$ cat src/rtl/alu_src_pkg.sv
// Shared types and constants for the ALU operand selector.
// Legacy 4-source map, default width and skid-buffer state encoding.
package alu_src_pkg;

   localparam int W_DEF   = 32;

   localparam int SRC_PC  = 0;
   localparam int SRC_A   = 1;
   localparam int SRC_MDR = 2;
   localparam int SRC_B   = 3;

   typedef enum logic [1:0] {
      EMPTY = 2'd0,
      ONE   = 2'd1,
      FULL  = 2'd2
   } buf_state_e;

endpackage

$ cat src/rtl/alu_operand_sel_if.sv
// Source/select request and operand result bundle for alu_operand_sel.
// master = control unit / ALU side, slave = the selector.
interface alu_operand_sel_if #(
   parameter int W = 32,
   parameter int N = 4
);
   localparam int SELW = $clog2(N);

   logic [N*W-1:0]  src;
   logic [SELW-1:0] sel;
   logic            in_valid;
   logic            in_ready;
   logic [W-1:0]    out_data;
   logic [SELW-1:0] out_sel;
   logic            out_valid;
   logic            out_ready;
   logic            sel_err;

   modport master (
      output src, sel, in_valid, out_ready,
      input  in_ready, out_data, out_sel,
      input  out_valid, sel_err
   );

   modport slave (
      input  src, sel, in_valid, out_ready,
      output in_ready, out_data, out_sel,
      output out_valid, sel_err
   );

endinterface

$ cat src/rtl/skid_buf2.sv
// Generic 2-entry valid/ready skid buffer.
// in_ready is registered so no comb path exists from out_ready.
module skid_buf2
   import alu_src_pkg::*;
#(
   parameter int DW = 34
) (
   input  logic          clk,
   input  logic          reset,
   input  logic [DW-1:0] in_data,
   input  logic          in_valid,
   output logic          in_ready,
   output logic [DW-1:0] out_data,
   output logic          out_valid,
   input  logic          out_ready
);

   buf_state_e    state;
   buf_state_e    state_nx;
   logic [DW-1:0] head;
   logic [DW-1:0] skid;
   logic          push;
   logic          pop;

   assign push      = in_valid && in_ready;
   assign pop       = out_valid && out_ready;
   assign out_valid = (state != EMPTY);
   assign out_data  = head;

   // State register; in_ready mirrors "next state is not FULL".
   always_ff @(posedge clk) begin
      if (reset) begin
         state    <= EMPTY;
         in_ready <= 1'b1;
      end else begin
         state    <= state_nx;
         in_ready <= (state_nx != FULL);
      end
   end

   // Occupancy transitions from push/pop.
   always_comb begin
      state_nx = state;
      unique case (state)
         EMPTY: if (push) state_nx = ONE;
         ONE: begin
            if (push && !pop)      state_nx = FULL;
            else if (!push && pop) state_nx = EMPTY;
         end
         FULL: if (pop) state_nx = ONE;
         default: state_nx = EMPTY;
      endcase
   end

   // Entry storage: new data lands in head or skid; skid drains into head.
   always_ff @(posedge clk) begin
      if (reset) begin
         head <= '0;
         skid <= '0;
      end else begin
         unique case (state)
            EMPTY: if (push) head <= in_data;
            ONE: begin
               if (push && pop) head <= in_data;
               else if (push)   skid <= in_data;
            end
            FULL: if (pop) head <= skid;
            default: ;
         endcase
      end
   end

endmodule

$ cat src/rtl/alu_operand_sel.sv
// N-way W-bit ALU operand selector registered through a 2-entry skid buffer.
// Optional out-of-range sel check: define ALU_OPERAND_SELCHK_EN.
module alu_operand_sel
   import alu_src_pkg::*;
#(
   parameter int W = W_DEF,
   parameter int N = 4
) (
   input  logic           clk,
   input  logic           reset,
   alu_operand_sel_if.slave bus
);

   localparam int SELW = $clog2(N);

   logic [W-1:0] sel_data;
   logic [W+SELW-1:0] buf_out;

   // Source mux; an index with no matching source yields zero.
   always_comb begin
      sel_data = '0;
      for (int k = 0; k < N; k++) begin
         if (bus.sel == SELW'(k)) sel_data = bus.src[k*W +: W];
      end
   end

   skid_buf2 #(
      .DW (W + SELW)
   ) u_buf (
      .clk       (clk),
      .reset     (reset),
      .in_data   ({sel_data, bus.sel}),
      .in_valid  (bus.in_valid),
      .in_ready  (bus.in_ready),
      .out_data  (buf_out),
      .out_valid (bus.out_valid),
      .out_ready (bus.out_ready)
   );

   assign bus.out_data = buf_out[W+SELW-1:SELW];
   assign bus.out_sel  = buf_out[SELW-1:0];

`ifdef ALU_OPERAND_SELCHK_EN
   localparam logic [SELW:0] N_LIM = (SELW+1)'(N);

   logic accept;
   logic oor;
   logic err_q;

   assign accept = bus.in_valid && bus.in_ready;
   assign oor    = ({1'b0, bus.sel} >= N_LIM);

   // Sticky flag for any accepted out-of-range index.
   always_ff @(posedge clk) begin
      if (reset)              err_q <= 1'b0;
      else if (accept && oor) err_q <= 1'b1;
   end

`ifndef SYNTHESIS
   // Report the offending accept as it happens.
   always @(posedge clk) begin
      if (!reset && accept && oor)
         $error("alu_operand_sel: sel %0d out of range", bus.sel);
   end
`endif

   assign bus.sel_err = err_q;
`else
   assign bus.sel_err = 1'b0;
`endif

endmodule
$ cat src/flat_wrapper.sv
// flat-port wrapper written by rule: the top's interface ports become plain ports
module alu_operand_sel_flat import alu_src_pkg::*;
#(
   parameter int W = W_DEF,
   parameter int N = 4
)
  (clk, reset, bus_src, bus_sel, bus_in_valid, bus_out_ready, bus_in_ready, bus_out_data, bus_out_sel, bus_out_valid, bus_sel_err);
  alu_operand_sel_if #(.W(W), .N(N)) bus_i ();
  input  logic clk;
  input  logic reset;
  input wire logic [$bits(bus_i.src)-1:0] bus_src;
  input wire logic [$bits(bus_i.sel)-1:0] bus_sel;
  input wire logic [$bits(bus_i.in_valid)-1:0] bus_in_valid;
  input wire logic [$bits(bus_i.out_ready)-1:0] bus_out_ready;
  output wire logic [$bits(bus_i.in_ready)-1:0] bus_in_ready;
  output wire logic [$bits(bus_i.out_data)-1:0] bus_out_data;
  output wire logic [$bits(bus_i.out_sel)-1:0] bus_out_sel;
  output wire logic [$bits(bus_i.out_valid)-1:0] bus_out_valid;
  output wire logic [$bits(bus_i.sel_err)-1:0] bus_sel_err;
  assign bus_i.src = bus_src;
  assign bus_i.sel = bus_sel;
  assign bus_i.in_valid = bus_in_valid;
  assign bus_i.out_ready = bus_out_ready;
  assign bus_in_ready = bus_i.in_ready;
  assign bus_out_data = bus_i.out_data;
  assign bus_out_sel = bus_i.out_sel;
  assign bus_out_valid = bus_i.out_valid;
  assign bus_sel_err = bus_i.sel_err;
  alu_operand_sel #(.W(W), .N(N)) u_core (.clk(clk), .reset(reset), .bus(bus_i));
endmodule
$ cat config.mk
export PLATFORM = asap7
export DESIGN_NAME = alu_operand_sel_flat
export DESIGN_NICKNAME = d
export VERILOG_FILES = /design/src/rtl/alu_src_pkg.sv /design/src/rtl/alu_operand_sel_if.sv /design/src/rtl/skid_buf2.sv /design/src/rtl/alu_operand_sel.sv /design/src/flat_wrapper.sv
export SDC_FILE = /design/constraint.sdc
export NUM_CORES = 1
export LEC_CHECK = 0
export BUFFER_PORTS_ARGS = -buffer_cell BUFx2_ASAP7_75t_R
export CAP_MARGIN = 20
export CORE_ASPECT_RATIO = 0.9
export CORE_MARGIN = 2
export CORE_UTILIZATION = 55
export CORNER = TC
export DETAILED_ROUTE_END_ITERATION = 8
export MAX_ROUTING_LAYER = M5
export PLACE_DENSITY = 0.84
export SYNTH_ARGS = -nofsm -noshare
export SYNTH_HDL_FRONTEND = slang
export SYNTH_HIERARCHICAL = 1
export SYNTH_MINIMUM_KEEP_SIZE = 0
export SYNTH_SLANG_ARGS = --single-unit
$ cat constraint.sdc
# times in ps, capacitances in fF
create_clock -name clk -period 547 [get_ports clk]
set_clock_uncertainty 20 [all_clocks]
set_input_delay 109.4 -clock clk [delete_from_list [all_inputs] [get_ports clk]]
set_output_delay 109.4 -clock clk [all_outputs]
set_load 0.5 [all_outputs]
==> results of run 1 <==
-- metrics by stage --
stage               hold slack (ps)  area, um2    util  setup WS (ps)  total power, uW
floorplan                     59.85      74.23       -          241.5            280.6
global placement              60.87      83.11  0.6333          82.88            307.0
detailed placement            61.37      83.11  0.6333          78.61            308.5
CTS                           41.30      84.99  0.6477          133.9            417.3
global route                  39.56      84.99  0.6477          113.8            429.1
finish                        42.94      84.99  0.6477          128.9            417.2
-- power by group --
part	total, uW	internal, uW	leakage, uW	switching (uW)
combinational	127	66.2	0.0529	61.0
clock	115	57.2	0.00237	57.5
sequential	175	170	0.0159	4.88
total	417	294	0.0712	123
-- cell type report --
type,instances,area (um2),share of cell area
Tap cell,80,2.333,0.02745
Clock inverter,4,0.2916,0.003431
Timing Repair Buffer,176,13.12,0.1544
Sequential cell,71,20.70,0.2436
Inverter,139,6.109,0.07188
Multi-Input combinational cell,380,40.79,0.4800
Tie cell,1,0.04374,0.0005147
Clock buffer,12,1.589,0.01870
-- cells by family after synthesis --
logic type,Yosys count,share of synthesized area
buf+inv,204,0.1709
compound gates,203,0.2978
simple gates,177,0.2518
flops,71,0.2789
other cells,1,0.0005893
-- flip-flops by register name (all words and copies together), names as in the netlist --
signal                 count
u_core/u_buf/skid         34
u_core/u_buf/out_data     34
u_core/u_buf/in_ready      1
u_core/u_buf/state         2
-- critical path: cells and delay by family, from the launching register on --
kind                   cells  cell delay (ps)
DFF                        1               69
buffers and inverters      1               62
and+or+nand+nor            2              206
AOI/OAI and AO/OA          1               37
-- how the worst max path moves through the flow --
stage                          startpoint                   endpoint  slack, ps  depth (start not counted)
global route        u_core/u_buf/state[1]  u_core/u_buf/out_data[13]        114                          4
CTS                 u_core/u_buf/state[1]  u_core/u_buf/out_data[11]        134                          4
floorplan                      bus_sel[1]  u_core/u_buf/out_data[10]        241                          8
global placement               bus_sel[0]  u_core/u_buf/out_data[23]         83                          7
finish              u_core/u_buf/state[1]  u_core/u_buf/out_data[13]        129                          4
detailed placement             bus_sel[0]  u_core/u_buf/out_data[23]         79                          7
-- cell usage in the layout (no fill, tap or decap) --
cell type	netlist	final
AND2x2	1	1
NOR3x1	1	1
AND5x1	34	34
INVx2	1	2
OR3x1	3	3
NAND2x1	101	101
OA21x2	2	2
AND3x1	1	1
OR4x2	1	1
AO21x2	30	30
NAND3x2	1	1
DFFHQNx1	71	71
OR5x1	1	1
OR4x1	1	1
OA211x2	133	133
BUFx4f	1	2
TIELOx1	1	1
AO21x1	38	38
BUFx6f	4	3
INVx3	0	4
BUFx3	13	5
BUFx24	0	1
NOR2x2	32	32
BUFx4	0	9
BUFx2	40	168
INVx1	138	137
-- routing by layer --
layer / vias up / routed length, um / global-route usage
M3: 508 / 749 / 0.1402
M5: 0 / 141 / 0.04797
M4: 103 / 308 / 0.04750
M6: 0 / 0 / -
M7: - / 0 / -
M2: 3113 / 699 / 0.2174
M1: 2459 / - / -
==> results.ini, run 1 <==
[outcome]
outcome=finished, final reports clean

[die]
pin_count=171
start_util=0.5657
die_area_um2=244.0
fp.dieH_um=15.02
core.rowCount=40
die_w_um=16.25
core_um2=131.2

[synth]
async_flop_share=0
synth_common_cells=138 x INVx1, 133 x OA211x2, 101 x NAND2x1, 71 x DFFHQNx1, 40 x BUFx2
syn_avg_cell_area_um2=0.1132
ys_ff_latch=71
yosys_warnings=34
synth_cell_types=24
yosysTopAreaCell=DFFHQNx1
synth_nets=790
netlist_top_cells_area=DFFHQNx1 28%, OA211x2 21%, NAND2x1 12%
synth_most_common_cell=INVx1
ys.flop_type=DFFHQNx1
syn_inst=656
synth_seq_area_share=0.2789
synth_top_area_share=0.2789
synth_area_um2=74.23

[timing]
worstMarginPinSlew_ps=260.0
slew_viol_final=0
period_share=0.7644
setup_viol=0
fmax_mhz=2392
rsz0062_at_grt=no
relSlewSlack=0.1876
fin_crit_ps=418.1
setup_tns_ps=0
hold_viol_final=0

[cts]
cts_setup_buffers=0
htree_num_levels=3
cts_max_path_buffers=2
cts.reportedPaths.clkPinSlew_ps=23
cts_resized=0
cts_sinks=71
root_buffer=BUFx4
cts_tree=done
clock_latency_ps=63
numCtsBuffers=9
cts_hold_buffers=0

[worst_hold_path]
min_to=u_core/u_buf/state[1]
min_from=bus_out_ready
holdPathStages=2
hold_path_class=input port to register

[setup_path]
cp_max_fo=38
rr_endpoint=u_core/u_buf/out_data[13]
worst_ep_required_time_ps=577
r2r-start=u_core/u_buf/state[1]
cpMaxStageDelayCell=OR4x2
r2r_cells=4
start_kind=register
worst_setup_path_end_kind=register
crit_arrival_ps=449
crit_type=register to register
crit_chain=INVx2 > OR4x2 > NAND3x2 > AO21x2
r2r_slack_ps=129
critPathMaxStageDelay_ps=113

[layout]
final_nets=912
antenna_cells=0
nFillCells=712
area_growth_pct=14.50
fin_cells=863
drive_gt1_frac=0.5032

[power_and_ir_drop]
peakVddDrop_mv=1.765
cellLeakagePower_uw=0.07116
power.density_mw_per_mm2=4908

[global_routing]
grt_pass1_vias=5600
grt_pass1_wl_um=2881
grt_remaining_overflow=0
grtUsageTotal=0.1186
grt_max_degree=84

[placed_design]
dpl.hpwl_um=1411
io_buffers=169
gp_congestion=0.5916
dp.cells=847

[detailed_routing]
firstDrtPassIters=4
drtIter0Drc=275
drc=0
vias=6183
ant_nets=0
wl_um=1899
via_per_inst=7.165
routedWlPerCell_um=2.200

[flow_run]
cap_violations=0

Note: power is estimated with default switching activity, not from simulation.
==> run 2: changes to the inputs <==
--- a/config.mk
+++ b/config.mk
@@ -9,11 +9,11 @@
 export CAP_MARGIN = 20
 export CORE_ASPECT_RATIO = 0.9
 export CORE_MARGIN = 2
-export CORE_UTILIZATION = 55
+export CORE_UTILIZATION = 49
 export CORNER = TC
 export DETAILED_ROUTE_END_ITERATION = 8
 export MAX_ROUTING_LAYER = M5
-export PLACE_DENSITY = 0.84
+export PLACE_DENSITY = 0.8
 export SYNTH_ARGS = -nofsm -noshare
 export SYNTH_HDL_FRONTEND = slang
 export SYNTH_HIERARCHICAL = 1
==> constraint.sdc (replaced) <==
# times in ps, capacitances in fF
create_clock -name clk -period 355 [get_ports clk]
set_clock_uncertainty 20 [all_clocks]
set_input_delay 71 -clock clk [delete_from_list [all_inputs] [get_ports clk]]
set_output_delay 71 -clock clk [all_outputs]
set_load 0.5 [all_outputs]
==> run 2 against run 1 <==
Against the previous run: critical path depth increased by 1; sequential cell count unchanged; register-to-register slack got worse by 66 ps; core utilization fell by 5.9 points; clock power up 67%; total power grew 58%; routed wire length down 1.8%; worst hold slack worse by 38 ps; via count fell by 1.3%; critical path type unchanged; critical endpoint is now u_core/u_buf/out_data[15]; largest power group unchanged.
==> results.ini, run 2 (synthesized netlist as in run 1, its figures left out) <==
[die]
core.rowCount=42  ; +5.0%
fp.dieH_um=15.68  ; +4.4%
start_util=0.5072  ; -0.05849
core_um2=146.4  ; +12%
die_area_um2=266.1  ; +9.0%
die_w_um=16.97  ; +4.5%
pin_count=171  ; unchanged

[layout]
regArea_um2=20.70  ; unchanged
final_common_cell=BUFx2
drive_gt1_frac=0.5063  ; +0.003152
area_growth_pct=16.09
nFillCells=739  ; +3.8%
final_nets=917  ; +0.55%
multi_input_area_um2=40.79  ; unchanged
antenna_cells=0  ; unchanged
final_util=0.5888  ; -0.05890
mostFrequentLayoutCells=168 x BUFx2, 137 x INVx1, 133 x OA211x2, 101 x NAND2x1, 71 x DFFHQNx1

[timing]
setup_tns_ps=0  ; unchanged
slew_viol_final=0  ; unchanged
worstMarginPinSlew_ps=134.6  ; -125.3 ps
period_share=0.8235  ; +0.05910
hold_viol_final=0  ; unchanged
hold_ws_ps=5.095  ; -37.84 ps
rsz0062_at_grt=no
relSlewSlack=0.5793  ; +0.3917
fmax_mhz=3421  ; +43%
setup_viol=0  ; unchanged
fin_crit_ps=292.3  ; -125.8 ps

[global_routing]
grt_pass1_wl_um=2855  ; -0.90%
grt_pass1_vias=5615  ; +0.27%
busiest_layer=M2
grt_max_degree=131  ; +56%
grtUsagem3=0.1254  ; -0.01489
gr-usage-m2=0.2063  ; -0.01109
grt_remaining_overflow=0  ; unchanged
use_m4=0.03456  ; -0.01294
grtUsageTotal=0.1073  ; -0.01130

[setup_path]
crit_arrival_ps=323  ; -125 ps
r2r_slack_ps=63  ; -66 ps
start_kind=register
crit_type=register to register
worst_setup_path_end_kind=register
worst_ep_required_time_ps=386  ; -192 ps
r2r-start=u_core/u_buf/state[0]
critPathLaunch=u_core/u_buf/state[0]
cp_max_fo=36  ; -5.3%
r2r_cells=5  ; +1

[detailed_routing]
wl_um=1864  ; -1.8%
vias=6101  ; -1.3%
ant_nets=0  ; unchanged
firstDrtPassIters=4  ; unchanged
drc=0  ; unchanged
drtIter0Drc=327  ; +19%
routedWlPerCell_um=2.138  ; -2.9%
via_per_inst=6.997  ; -2.3%

[power_and_ir_drop]
peakVddDrop_mv=2.899  ; +64%
cellLeakagePower_uw=0.07326  ; +3.0%
power.density_mw_per_mm2=7651  ; +56%

[worst_hold_path]
hold_path_class=input port to register
min_from=bus_out_ready
holdPathStages=2  ; unchanged

[cts]
numCtsBuffers=9  ; unchanged
cts_resized=0  ; unchanged
cts_sinks=71  ; unchanged
cts_tree=done
root_buffer=BUFx4
cts_hold_buffers=0  ; unchanged
clock_latency_ps=62  ; about the same
cts_setup_buffers=0  ; unchanged
htree_num_levels=3  ; unchanged
cts_max_path_buffers=2  ; unchanged
cts.reportedPaths.clkPinSlew_ps=23  ; about the same

[placed_design]
dpl.hpwl_um=1411  ; about the same
gp_congestion=0.6359  ; +7.5%
io_buffers=169  ; unchanged

[outcome]
outcome=finished, final reports clean

[flow_run]
cap_violations=0  ; unchanged

==> run 2: power breakdown <==
| group | leakage, uW | total [uW] | internal (uW) | switching, uW |
|---|---|---|---|---|
| clock | 0.00277 | 192 | 105 | 87.1 |
| sequential | 0.0159 | 270 | 262 | 7.77 |
| combinational | 0.0546 | 197 | 103 | 93.3 |
| total | 0.0733 | 659 | 471 | 188 |
==> run 2: metal layers <==
| layer | vias to the layer above | wire length (um) |
|---|---|---|
| M7 | - | 0 |
| M6 | 0 | 0 |
| M5 | 0 | 145 |
| M4 | 103 | 269 |
| M3 | 463 | 714 |
| M2 | 3066 | 734 |
| M1 | 2469 | - |
==> run 2: per-stage QoR <==
| stage | cells | total power (uW) | cell area [um2] | setup WS, ps |
|---|---|---|---|---|
| 4_1_cts | 872 | 660.3 | 86.17 | 60.46 |
| 6_report | 872 | 659.2 | 86.17 | 62.65 |
| 5_1_grt | 872 | 678.6 | 86.17 | 48.24 |
| 3_5_place_dp | 856 | 477.1 | 84.07 | 33.98 |
| 2_1_floorplan | 656 | 432.3 | 74.23 | 85.55 |
| 3_3_place_gp | 856 | 474.7 | 84.07 | 37.46 |
==> run 2: final cells by class <==
cell class	count	area share
clock buffer	13	0.02183
inverter	139	0.07090
sequential	71	0.2403
tap	84	0.02843
multi-input combinational	380	0.4734
clock inverter	3	0.002538
tie	1	0.0005076
timing repair buffer	181	0.1621
==> run 2: path summary, 6_finish.rpt <==
path	to
max	u_core/u_buf/out_data[15]
min	u_core/u_buf/state[1]
max reg2reg	u_core/u_buf/out_data[15]
min reg2reg	u_core/u_buf/out_data[1]
==> run 2: worst max-delay path, stage by stage, from the launching register on <==
cell and delay (ps):
DFFHQNx1 67, BUFx3 50, NAND2x1 34, BUFx3 41, OA211x2 38, AO21x2 21
